### src/rtl/mem_stage.sv
`default_nettype none
// ============================================================================
// Module   : mem_stage
// Purpose  : Memory-access stage of the 16-bit MISC-V pipeline. Issues
//            data-memory accesses over a req/ack handshake, stalls upstream
//            while an access is outstanding, and registers MEM/WB outputs.
// Options  : define MEM_TIMEOUT_EN to abort requests that are not acked
//            within TIMEOUT_CYCLES request cycles (squash + OMemErr pulse).
// Revision : 1.0 - initial release
// ============================================================================
module mem_stage #(
  parameter int DATA_W         = 16,
  parameter int TIMEOUT_CYCLES = 255
) (
  input  logic              CLK,
  input  logic              Reset,
  input  logic              IRegWrite,
  input  logic              IMemRead,
  input  logic              IMemWrite,
  input  logic              IRegStore,
  input  logic [DATA_W-1:0] IALUResult,
  input  logic [DATA_W-1:0] I3rdArg,
  input  logic [DATA_W-1:0] IRd,
  input  logic              DMemAck,
  input  logic [DATA_W-1:0] DMemRData,
  output logic              DMemReq,
  output logic              DMemWE,
  output logic [DATA_W-1:0] DMemAddr,
  output logic [DATA_W-1:0] DMemWData,
  output logic              Stall,
  output logic              ORegWrite,
  output logic              ORegStore,
  output logic [DATA_W-1:0] OWBData,
  output logic [DATA_W-1:0] ORd,
  output logic              OValid,
  output logic              OMemErr
);

  localparam logic [0:0] S_IDLE = 1'b0;
  localparam logic [0:0] S_REQ  = 1'b1;

  // Timeout window must fit the 8-bit counter.
  if (TIMEOUT_CYCLES < 1 || TIMEOUT_CYCLES > 255) begin : g_bad_timeout
    $error("mem_stage: TIMEOUT_CYCLES must be in 1..255");
  end

  logic [0:0] r_state;
  logic [0:0] w_next_state;
  logic       w_access;
  logic       w_issue;
  logic       w_ack_done;
  logic       w_timeout;
  logic       w_stall;

  assign w_access = IMemRead | IMemWrite;

`ifdef MEM_TIMEOUT_EN
  localparam logic [7:0] c_TO_LAST = 8'(TIMEOUT_CYCLES - 1);
  logic [7:0] r_tcnt;
  logic       r_memerr;

  // A REQ cycle without ack is the last allowed one when it would bring the
  // count of unacked cycles up to TIMEOUT_CYCLES.
  assign w_timeout = (r_state == S_REQ) && !DMemAck && (r_tcnt == c_TO_LAST);

  // Unacked request-cycle counter; cleared whenever a request is issued.
  always_ff @(posedge CLK) begin
    if (Reset) begin
      r_tcnt   <= 8'd0;
      r_memerr <= 1'b0;
    end else begin
      if (w_issue)
        r_tcnt <= 8'd0;
      else if (r_state == S_REQ && !DMemAck)
        r_tcnt <= r_tcnt + 8'd1;
      r_memerr <= w_timeout;
    end
  end

  assign OMemErr = r_memerr;
`else
  assign w_timeout = 1'b0;
  assign OMemErr   = 1'b0;
`endif

  // State register.
  always_ff @(posedge CLK) begin
    if (Reset) r_state <= S_IDLE;
    else       r_state <= w_next_state;
  end

  // Next-state logic: issue moves to REQ, ack or timeout returns to IDLE.
  always_comb begin
    w_next_state = r_state;
    case (r_state)
      S_IDLE:  if (w_access) w_next_state = S_REQ;
      S_REQ:   if (DMemAck || w_timeout) w_next_state = S_IDLE;
      default: w_next_state = S_IDLE;
    endcase
  end

  // Output decode: issue/complete strobes and the combinational stall.
  always_comb begin
    w_issue    = 1'b0;
    w_ack_done = 1'b0;
    w_stall    = 1'b0;
    case (r_state)
      S_IDLE: begin
        w_issue = w_access;
        w_stall = w_access;
      end
      S_REQ: begin
        w_ack_done = DMemAck;
        w_stall    = !DMemAck && !w_timeout;
      end
      default: ;
    endcase
  end

  assign Stall = w_stall;

  // Memory-request registers: latched at issue, held until completion.
  always_ff @(posedge CLK) begin
    if (Reset) begin
      DMemReq   <= 1'b0;
      DMemWE    <= 1'b0;
      DMemAddr  <= '0;
      DMemWData <= '0;
    end else if (w_issue) begin
      DMemReq   <= 1'b1;
      DMemWE    <= IMemWrite;
      DMemAddr  <= IALUResult;
      DMemWData <= I3rdArg;
    end else if (w_ack_done || w_timeout) begin
      DMemReq   <= 1'b0;
    end
  end

  // MEM/WB register: pass-through, access completion, timeout squash or bubble.
  always_ff @(posedge CLK) begin
    if (Reset) begin
      OValid    <= 1'b0;
      ORegWrite <= 1'b0;
      ORegStore <= 1'b0;
      OWBData   <= '0;
      ORd       <= '0;
    end else if (r_state == S_IDLE && !w_access) begin
      OValid    <= 1'b1;
      ORegWrite <= IRegWrite;
      ORegStore <= IRegStore;
      ORd       <= IRd;
      OWBData   <= IALUResult;
    end else if (w_ack_done) begin
      OValid    <= 1'b1;
      ORegWrite <= IRegWrite;
      ORegStore <= IRegStore;
      ORd       <= IRd;
      OWBData   <= DMemWE ? IALUResult : DMemRData;
    end else if (w_timeout) begin
      OValid    <= 1'b1;
      ORegWrite <= 1'b0;
      ORegStore <= IRegStore;
      ORd       <= IRd;
    end else begin
      OValid    <= 1'b0;
      ORegWrite <= 1'b0;
    end
  end

endmodule
`default_nettype wire

### config.mk
export PLATFORM = asap7
export DESIGN_NAME = mem_stage
export DESIGN_NICKNAME = d
export VERILOG_FILES = /design/src/rtl/mem_stage.sv
export SDC_FILE = /design/constraint.sdc
export NUM_CORES = 1
export LEC_CHECK = 0
export BUFFER_PORTS_ARGS = -buffer_cell BUFx2_ASAP7_75t_R
export CAP_MARGIN = 20
export CORE_MARGIN = 2
export CORE_UTILIZATION = 45
export CORNER = WC
export DETAILED_ROUTE_END_ITERATION = 7
export PLACE_DENSITY = 0.75
export SLEW_MARGIN = 20
export SYNTH_ARGS = -nofsm -noshare
export SYNTH_HDL_FRONTEND = slang
export SYNTH_SLANG_ARGS = --single-unit
### constraint.sdc
# times in ps, capacitances in fF
create_clock -name CLK -period 310 [get_ports CLK]
set_clock_uncertainty 10 [all_clocks]
set_input_delay 31 -clock CLK [delete_from_list [all_inputs] [get_ports CLK]]
set_output_delay 31 -clock CLK [all_outputs]
set_load 2 [all_outputs]
# Word-level counts from Yosys, hierarchy flattened
# Cells that the tools add are included.
[word_totals]
elab_cells = 36
ff_bits = 70
memories = 0
ramBits = 0
romBits = 0
latch_bits = 0
out_inout_bits = 71
[op_classes]
mux = 19
div = 0
n_lt_le_gt_ge = 0
mul = 0
shift = 0
bitwise = 2
reduce_logical = 5
add_sub_neg = 0
eq_ne = 0
[ops]
columns = ["operator", "count"]
rows = [
  ["$mux W16", 5],
  ["$mux W1", 12],
  ["$pmux W1 S2", 2],
  ["$reduce_bool A2 Y1", 2],
  ["$logic_not A1 Y1", 2],
  ["$logic_and A1 B1 Y1", 1],
  ["$not A1 Y1", 1],
  ["$or A1 B1 Y1", 1],
]

# Longest topological paths before layout
# Gate-level depths: netlist (run 1).
[logic_depth]
word_depth = 4
ltp_mapped = 7
depth_no_buf = 5

# Worst setup path before layout (run 1)
# Ideal clock, no wire load.
[synth_path]
kind = "register -> register"
from = "reg r_state"
to = "reg DMemWData[10]"
arrival_ps = 318.8
required_ps = 272.4
setup_slack_ps = -46.4
path_stages_with_launch = 7
cell_sequence = "DFFHQNx1 > INVx1 > OR2x2 > BUFx4f > BUFx2 > OA211x2 > BUFx2"
[synth_via]
elab_chain_len = 1
[synth_rtl]
columns = ["item", "line", "text"]
rows = [
  ["start: declaration", "47", "logic [0:0] r_state;"],
  ["start signal: assignment", "89", "else r_state <= w_next_state;"],
  ["$mux W1", "107", "case (r_state)"],
  ["end signal: assignment", "133", "DMemWData <= I3rdArg;"],
  ["end: declaration", "29", "output logic [DATA_W-1:0] DMemWData,"],
]
# Every way passes these cells.
# A chain may end at the register's enable or synchronous reset.

# Worst setup path in the final report (run 1)
[layout_path]
from = "reg r_state"
to = "reg OWBData[12]"
[layout_via]
elab_chain_len = 3
elab_cells_between_ends = 5
classes_between = "2 x mux; 1 x bitwise; 2 x reduce/logical"
[layout_rtl]
columns = ["item", "line", "text"]
rows = [
  ["$not A1 Y1", "--", ""],
  ["$logic_and A1 B1 Y1", "147", "end else if (r_state == S_IDLE && !w_access) begin"],
  ["$mux W16 or $reduce_bool A2 Y1 (tied branches)", "--", ""],
  ["end signal: assignment", "152", "OWBData <= IALUResult;"],
  ["end signal: assignment", "158", "OWBData <= DMemWE ? IALUResult : DMemRData;"],
  ["end: declaration", "33", "output logic [DATA_W-1:0] OWBData,"],
]
# Parallel ways exist; a longest one is shown, timed or not.

==> impl_metrics.json, run 1 <==
{
  "synth_area_per_cell_um2": 0.132,
  "synth_compound_area_share_pct": 25.0,
  "drt_iter0_markers": 52,
  "layout.nets": 694,
  "design_power_total_uw": 574,
  "worst_slew_pin_slew_ps": 108,
  "root_buffer": "BUFx2",
  "clock_path_buffers": 2,
  "rr_worst_depth": 6,
  "rows": 36,
  "wl_per_cell_um": 1.87,
  "synth_area_um2": 44.8,
  "cts_buffers": 9,
  "ioPinCount": 142,
  "fp.dieW_um": 14.0,
  "h-tree-depth": 3,
  "layout_commonest_cell": "BUFx2",
  "grt_max_degree": 25,
  "syn_to_final_growth_pct": 55.1,
  "slowest_delay_ps": 97,
  "start_util_pct": 46.6,
  "synth_comb_area_leader": "compound AO/OA/AOI/OAI gates",
  "fp.dieH_um": 14.0,
  "synth_seq_cells": 70,
  "drt_drc_violations_left": 0,
  "critPathRequiredTime_ps": 371,
  "p_leak_nw": 857,
  "reg2reg_to": "OWBData[12]",
  "critPathMaxFanout": 7,
  "die_area_um2": 195,
  "finalMaxSlewViolations": 0,
  "diodes": 0,
  "max_freq_ghz": 2.66,
  "syn_nets": 411,
  "wl_mm": 1.31,
  "clkSlewWorstSetupHoldPaths_ps": 56,
  "gp_routability_congestion": 0.548,
  "cts_tree": "done",
  "r2r_slack_ps": -66,
  "maxSlewHeadroom_pct": 66.3,
  "endpoint_kind": "flop",
  "critPathBufInv": 3,
  "rsz0062_at_grt": "true",
  "syn_inst": 340,
  "layout_common_cells": "BUFx2, INVx1, DFFHQNx1, NAND2x1, OA211x2",
  "grt_overflow": 0,
  "final.setup.worst_slack_ps": -65.6,
  "vias_per_cell": 5.78,
  "num_vias": 4046,
  "place_ws_ps": -17.8,
  "synth_xor_area_share_pct": 0,
  "post-dp-hpwl_um": 871,
  "synthAdderAreaFrac_pct": 0,
  "powerDensity_nw_per_um2": 8270,
  "clock-sinks": 70,
  "hold_depth": 5,
  "fin_crit_ps": 376,
  "yosysSeqAreaShare_pct": 45.6,
  "insertion_delay_ps": 95,
  "cp_top_family": "buffers and inverters",
  "core_area_um2": 96.1,
  "grt_use_total_pct": 7.52,
  "numPortBuffers": 140,
  "ys_types": 24,
  "slowest_stage": "DFFHQNx1",
  "maxCapViolCount": 0,
  "cp.arrival_ps": 436,
  "hold_end": "OWBData[7]",
  "crit_path_start_kind": "flop",
  "status": "finished with violations",
  "grt_pass1_wl_mm": 1.89,
  "final_hold_viol_count": 0,
  "critPathKind": "reg -> reg",
  "setup_viol": 68,
  "ir_worst_vdd_mv": 4.23,
  "violations": "setup timing",
  "synth-simple-area-share_pct": 11.7,
  "layout-drive-gt1-share_pct": 65.3,
  "min_path_type": "in -> reg",
  "timing.rr.start": "r_state",
  "min-delay-start": "IALUResult[7]",
  "grt_pass1_vias": 3772,
  "detail-route-antenna-nets": 0,
  "path_cells": "BUFx3 -> NAND2x2 -> BUFx2 -> AO21x2 -> BUFx6f -> OAI22x1",
  "ys_warn_count": 1,
  "finalCritPeriodShare_pct": 121,
  "firstDrtPassIters": 4,
  "whs_ps": 5.25
}
worst register-to-register path: cells and delay by family (launching register included):
kind / cells / stage delay, ps
AOI/OAI and AO/OA: 2 / 98
buffers and inverters: 3 / 130
DFF: 1 / 97
and+or+nand+nor: 1 / 15
timing repair:
| action | 4_1_cts | 5_1_grt |
|---|---|---|
| cloned | 0 | 4 |
| endpoints found under the hold margin | 70 | 35 |
| pin swaps | 1 | 0 |
| hold buffers | 108 | 51 |
| setup endpoints to repair | 40 | 70 |
| gates resized for setup | 13 | 3 |
| setup buffers | 2 | 2 |
per-layer routing:
metal  vias up  track usage, %  routed length (um)
M1        1628               -                   -
M2        2052            14.4                 447
M3         291            14.0                 602
M4          73            5.58                 193
M5           2            3.04                  69
M6           0               0                   0
M7           -               0                   0
area by class of cell:
| cell class | instances | area (um2) |
|---|---|---|
| Clock buffer | 14 | 2.06 |
| Clock inverter | 2 | 0.146 |
| Fill cell | 465 | 26.6 |
| Inverter | 74 | 3.35 |
| Multi-Input combinational cell | 141 | 16.5 |
| Sequential cell | 70 | 20.4 |
| Tap cell | 72 | 2.10 |
| Tie cell | 1 | 0.0437 |
| Timing Repair Buffer | 323 | 24.6 |
| Timing Repair inverter | 3 | 0.233 |
Yosys cell counts:
master	number	area (um2)
NAND2x2	1	0.146
BUFx4f	1	0.117
NAND2x1	34	2.97
AO22x1	8	1.05
AOI22x1	16	2.33
AO21x1	2	0.175
INVx1	72	3.15
BUFx3	3	0.262
BUFx2	45	3.28
BUFx12f	2	0.525
BUFx5	1	0.117
AO22x2	9	1.31
TIELOx1	1	0.0437
NOR2x2	1	0.146
OAI22x1	16	2.33
AO221x1	1	0.146
BUFx6f	2	0.292
DFFHQNx1	70	20.4
NAND3x2	1	0.292
OA211x2	33	3.85
INVx3	1	0.0729
AND2x2	18	1.57
INVx4	1	0.0875
OR2x2	1	0.0875
how the worst max path moves through the flow:
stage | to | start | slack (ps) | cells after the start
after floorplan | ORd[10] | r_state | -30 | 7
after global placement | ORd[2] | r_state | -12 | 5
after detailed placement | ORd[9] | r_state | -18 | 5
after CTS | Stall | r_state | -62 | 5
after global routing | Stall | r_state | -77 | 5
final | OWBData[12] | r_state | -66 | 6
power breakdown:
| part | leakage, nW | switching (mW) | internal, mW |
|---|---|---|---|
| clock network | 40.8 | 0.0766 | 0.101 |
| registers | 194 | 0.0108 | 0.233 |
| logic | 623 | 0.0698 | 0.0821 |
registers in the layout (all words and copies together), names as in the netlist, 16 cells and up:
signal     cells
OWBData       16
ORd           16
DMemAddr      16
DMemWData     16
cell families (layout without fill, tap and decap cells):
| kind of cell | after synthesis | after routing |
|---|---|---|
| AND/OR/NAND/NOR | 56 | 56 |
| flip-flops | 70 | 70 |
| AO/OA/AOI/OAI | 85 | 85 |
| other | 1 | 1 |
| buffers and inverters | 128 | 416 |
metrics by stage:
step	instance area (um2)	cells	utilization, %	setup TNS [ps]
after floorplan	45.7	340	-	-1471
after global placement	54.4	517	56.6	-246
after detailed placement	54.4	517	56.6	-391
after CTS	65.1	643	67.8	-1308
after global routing	69.4	700	72.3	-2832
final	69.4	700	72.3	-2198
No activity file was read; power rests on OpenSTA's default activity.
==> inputs of run 2 (changes only) <==
Settings changed: CORE_MARGIN 2 to unset, TNS_END_PERCENT set to 50.
==> run 2 against run 1 <==
- utilization is 1.1 points lower
- largest cell class unchanged
- sequential power about the same
- total power down 9.1%
- die area decreased by 27%
- routed wire length shrank 9.5%
- maximum frequency increased by 0.74%
- critical endpoint is now ORd[0]
- sequential share of layout area rose by 0.31 points
- the run still ends with setup timing unresolved
- critical path depth grew 1
- via count about the same
- sequential cell count unchanged
- clock power decreased by 30%
==> impl_metrics.json, run 2 (synthesis results as in run 1) <==
{
  "wl_per_cell_um": 1.70,
  "seqCellArea_um2": 20.4,
  "detail-route-antenna-nets": 0,
  "dpl_cell_area_um2": 54.7,
  "finalSetupTns_ps": -2974,
  "vias_per_cell": 5.80,
  "m2_length_um": 427,
  "clkSlewWorstSetupHoldPaths_ps": 54,
  "post-dp-hpwl_um": 722,
  "hold_end": "OWBData[8]",
  "critPathRequiredTime_ps": 374,
  "grt_max_degree": 21,
  "rr_worst_depth": 7,
  "start_util_pct": 46.4,
  "ir_worst_vdd_mv": 3.09,
  "grt_use_total_pct": 9.51,
  "root_buffer": "BUFx2",
  "hold_depth": 5,
  "dr_wl_m3_um": 545,
  "final.setup.worst_slack_ps": -62.8,
  "place_ws_ps": -3.69,
  "fp.dieW_um": 12.0,
  "critPathKind": "reg -> reg",
  "status": "finished with violations",
  "critPathMaxFanout": 6,
  "die_area_um2": 143,
  "layout_common_cells": "BUFx2, INVx1, DFFHQNx1, NAND2x1, OA211x2",
  "maxSlewHeadroom_pct": 69.6,
  "multi_input_area_um2": 16.6,
  "p_leak_nw": 842,
  "min_path_type": "in -> reg",
  "endpoint_kind": "flop",
  "rsz0062_at_grt": "true",
  "layout-drive-gt1-share_pct": 65.3,
  "clock_path_buffers": 2,
  "rows": 36,
  "diodes": 0,
  "grt_pass1_vias": 3726,
  "clock-sinks": 70,
  "worst_slew_pin_slew_ps": 97.1,
  "num_vias": 4048,
  "timing.rr.start": "r_state",
  "wl_mm": 1.19,
  "core_area_um2": 96.6,
  "maxCapViolCount": 0,
  "numPortBuffers": 140,
  "drt_iter0_markers": 79,
  "powerDensity_nw_per_um2": 7600,
  "stdcell_area_um2": 68.7,
  "syn_to_final_growth_pct": 53.5,
  "crit_path_start_kind": "flop",
  "wl_m4_um": 156,
  "setup_viol": 69,
  "h-tree-depth": 3,
  "layout.nets": 693,
  "fp.dieH_um": 12.0,
  "r2r_slack_ps": -63,
  "finalMaxSlewViolations": 0,
  "gp_routability_congestion": 0.550,
  "cts_tree": "done",
  "drt_drc_violations_left": 0,
  "grt_overflow": 0,
  "finalCritPeriodShare_pct": 120,
  "fin_crit_ps": 373,
  "cts_buffers": 9,
  "cp.arrival_ps": 437,
  "grt_pass1_wl_mm": 1.78,
  "max_freq_ghz": 2.68,
  "violations": "setup timing",
  "insertion_delay_ps": 96,
  "firstDrtPassIters": 4,
  "final_hold_viol_count": 0,
  "layout_commonest_cell": "BUFx2",
  "num-fill-cells": 456,
  "reg2reg_to": "ORd[0]",
  "ioPinCount": 142,
  "min-delay-start": "IALUResult[8]"
}
==> run 2: cell count changes in the layout (fill, tap and decap cells not counted) <==
cell	previous run	this run
AND2x2	17	16
AO22x2	9	10
AO22x1	8	7
BUFx3	5	4
INVx4	2	3
BUFx2	316	314
BUFx4f	3	2
AND2x4	1	2
BUFx24	2	0
INVx2	2	3
BUFx6f	7	9
==> run 2: layer usage <==
layer | part of all wire [%] | GRT usage (%) | vias to the layer above
M7 | 0 | 0 | -
M6 | 0 | 0 | 0
M5 | 4.9 | 4.37 | 0
M4 | 13 | 5.43 | 72
M3 | 46 | 17.6 | 321
M2 | 36 | 19.6 | 2030
M1 | - | - | 1625
==> run 2: area by class of cell <==
class / count / area share [%]
well taps: 72 / 3.06
multi-input cells: 141 / 24.1
tie cells: 1 / 0.0637
repair inverters: 5 / 0.530
flip-flops and latches: 70 / 29.7
repair buffers: 320 / 35.5
inverters: 74 / 4.90
clock buffers: 13 / 1.89
clock inverters: 2 / 0.212
==> run 2: critical path, cell delays in order (launching register included) <==
cell and delay, ps:
DFFHQNx1 97, BUFx3 41, NAND2x2 20, BUFx6f 26, BUFx2 37, NAND3x2 41
INVx2 34, AO22x1 43
==> run 2: worst max-delay path by stage <==
stage | endpoint | slack (ps) | from
after global routing | Stall | -79 | r_state
after CTS | Stall | -61 | r_state
after global placement | ORd[15] | 1 | r_state
after detailed placement | ORegStore | -4 | r_state
final | ORd[0] | -63 | r_state
after floorplan | ORd[10] | -32 | r_state
==> run 2: stage by stage <==
| stage | hold slack [ps] | util, % | power, mW | std cells |
|---|---|---|---|---|
| 2_1_floorplan | 30.9 | - | 0.347 | 340 |
| 3_3_place_gp | 57.4 | 56.6 | 0.371 | 518 |
| 3_5_place_dp | 57.7 | 56.6 | 0.372 | 518 |
| 4_1_cts | -25.1 | 67.4 | 0.514 | 649 |
| 5_1_grt | 0.152 | 71.2 | 0.539 | 698 |
| 6_report | 7.24 | 71.2 | 0.522 | 698 |
==> run 2: report_power, final <==
| part | internal, mW | switching (mW) | leakage, nW |
|---|---|---|---|
| clock | 0.0551 | 0.0702 | 22.9 |
| combinational | 0.0823 | 0.0699 | 626 |
| sequential | 0.233 | 0.0108 | 194 |
| total | 0.371 | 0.151 | 842 |
==> run 2: what timing repair did <==
action	CTS	global route
gates cloned	3	2
hold endpoints to repair	69	34
endpoints found under the setup margin	50	69
resized for setup	15	1
setup buffers	4	1
hold buffers	109	47
pin swaps	3	2
==> inputs of run 3 (changes only) <==
==> constraint.sdc (replaced) <==
# times in ps, capacitances in fF
create_clock -name CLK -period 310 [get_ports CLK]
set_clock_uncertainty 10 [all_clocks]
set_input_delay 46.5 -clock CLK [delete_from_list [all_inputs] [get_ports CLK]]
set_output_delay 46.5 -clock CLK [all_outputs]
set_load 2 [all_outputs]
==> run 3 against run 2 <==
- the run still ends with setup timing unresolved
- utilization is 0.17 points higher
- clock-buffer cell count is 1 higher
- critical endpoint is now ORd[15]
- clock power is 42% higher
- sequential power hardly changed
- final area is 0.23% higher
==> impl_metrics.json, run 3 (synthesis results as in run 1) <==
{
  "powerDensity_nw_per_um2": 8400,
  "drt_drc_violations_left": 0,
  "layout-drive-gt1-share_pct": 64.7,
  "grt_pass1_vias": 3806,
  "dr_wl_m3_um": 535,
  "vias_per_cell": 5.87,
  "final.setup.worst_slack_ps": -82.3,
  "critPathMaxFanout": 8,
  "wl_m4_um": 143,
  "rows": 36,
  "grt_use_total_pct": 9.32,
  "cp.arrival_ps": 477,
  "r2r_slack_ps": -82,
  "hold_end": "DMemWData[3]",
  "maxSlewHeadroom_pct": 65.0,
  "clock-sinks": 70,
  "stdcell_area_um2": 68.9,
  "layout_common_cells": "BUFx2, INVx1, DFFHQNx1, BUFx3, NAND2x1",
  "violations": "setup timing",
  "endpoint_kind": "flop",
  "dpl_cell_area_um2": 54.6,
  "min-delay-start": "I3rdArg[3]",
  "critPathKind": "reg -> reg",
  "h-tree-depth": 3,
  "clock_path_buffers": 2,
  "cts_buffers": 9,
  "gp_routability_congestion": 0.548,
  "post-dp-hpwl_um": 722,
  "start_util_pct": 46.4,
  "clkSlewWorstSetupHoldPaths_ps": 58,
  "m2_length_um": 447,
  "hold_depth": 3,
  "diodes": 0,
  "wl_per_cell_um": 1.74,
  "wl_mm": 1.17,
  "grt_max_degree": 24,
  "status": "finished with violations",
  "root_buffer": "BUFx2",
  "fin_crit_ps": 392,
  "reg2reg_to": "ORd[15]",
  "max_freq_ghz": 2.55,
  "maxCapViolCount": 0,
  "fp.dieH_um": 12.0,
  "numPortBuffers": 140,
  "cts_tree": "done",
  "worst_slew_pin_slew_ps": 112,
  "rsz0062_at_grt": "true",
  "detail-route-antenna-nets": 0,
  "grt_pass1_wl_mm": 1.77,
  "die_area_um2": 143,
  "finalCoreUtilization_pct": 71.3,
  "finalMaxSlewViolations": 0,
  "p_leak_nw": 896,
  "crit_path_start_kind": "flop",
  "setup_viol": 70,
  "min_path_type": "in -> reg",
  "layout.nets": 667,
  "critPathRequiredTime_ps": 394,
  "drt_iter0_markers": 83,
  "core_area_um2": 96.6,
  "grt_overflow": 0,
  "num_vias": 3950,
  "syn_to_final_growth_pct": 53.8,
  "layout_commonest_cell": "BUFx2",
  "final_hold_viol_count": 0,
  "ir_worst_vdd_mv": 3.99,
  "insertion_delay_ps": 96,
  "rr_worst_depth": 8,
  "top_layer_used": "M5",
  "firstDrtPassIters": 2,
  "finalCritPeriodShare_pct": 127,
  "ioPinCount": 142,
  "timing.rr.start": "r_state",
  "fp.dieW_um": 12.0
}
==> run 3: what timing repair did <==
item,in CTS,in global routing
cloned,4,0
pin swaps,2,6
setup buffers,4,2
endpoints found under the hold margin,69,24
resized for setup,19,78
hold buffers,105,24
endpoints found under the setup margin,56,133
==> run 3: final cells by class <==
class / count / area [um2]
Clock buffer: 14 / 2.06
Clock inverter: 2 / 0.146
Fill cell: 462 / 27.7
Inverter: 74 / 3.37
Multi-Input combinational cell: 141 / 16.6
Sequential cell: 70 / 20.4
Tap cell: 72 / 2.10
Tie cell: 1 / 0.0437
Timing Repair Buffer: 296 / 24.0
Timing Repair inverter: 3 / 0.190
==> run 3: stage by stage <==
step           power (mW)  hold slack, ps  TNS [ps]  worst slack, ps  cells
2_1_floorplan       0.347            46.4     -1527            -31.8    340
3_5_place_dp        0.372            67.4     -35.1            -3.79    518
6_report            0.578            10.5     -3604            -82.3    673
3_3_place_gp        0.371            66.6         0            0.311    518
4_1_cts             0.565            3.04     -2776            -78.6    647
5_1_grt             0.596           0.330     -4589            -94.0    673
==> run 3: power by group <==
group	internal (mW)	switching, mW	leakage [nW]
clock network	0.101	0.0756	40.8
registers	0.233	0.0110	194
logic	0.0871	0.0695	661
==> run 3: routing by layer <==
metal,vias up,track usage [%]
M5,0,3.19
M3,284,16.4
M7,-,0
M4,58,5.60
M1,1574,-
M6,0,0
M2,2034,20.9
==> run 3: worst max-delay path, stage by stage, from the launching register on <==
cell and delay, ps:
DFFHQNx1 97, BUFx3 38, NAND2x2 15, BUFx6f 26, BUFx2 29, BUFx6f 28
NAND3x2 60, INVx2 38, AO22x1 46
==> run 3: worst max-delay path by stage <==
stage / end / from / cells after the start / slack (ps)
final: ORd[15] / r_state / 8 / -82
after global routing: Stall / r_state / 5 / -94
after CTS: Stall / r_state / 5 / -79
after detailed placement: ORegStore / r_state / 6 / -4
after global placement: ORd[0] / r_state / 6 / 0.3
after floorplan: ORd[10] / r_state / 7 / -32
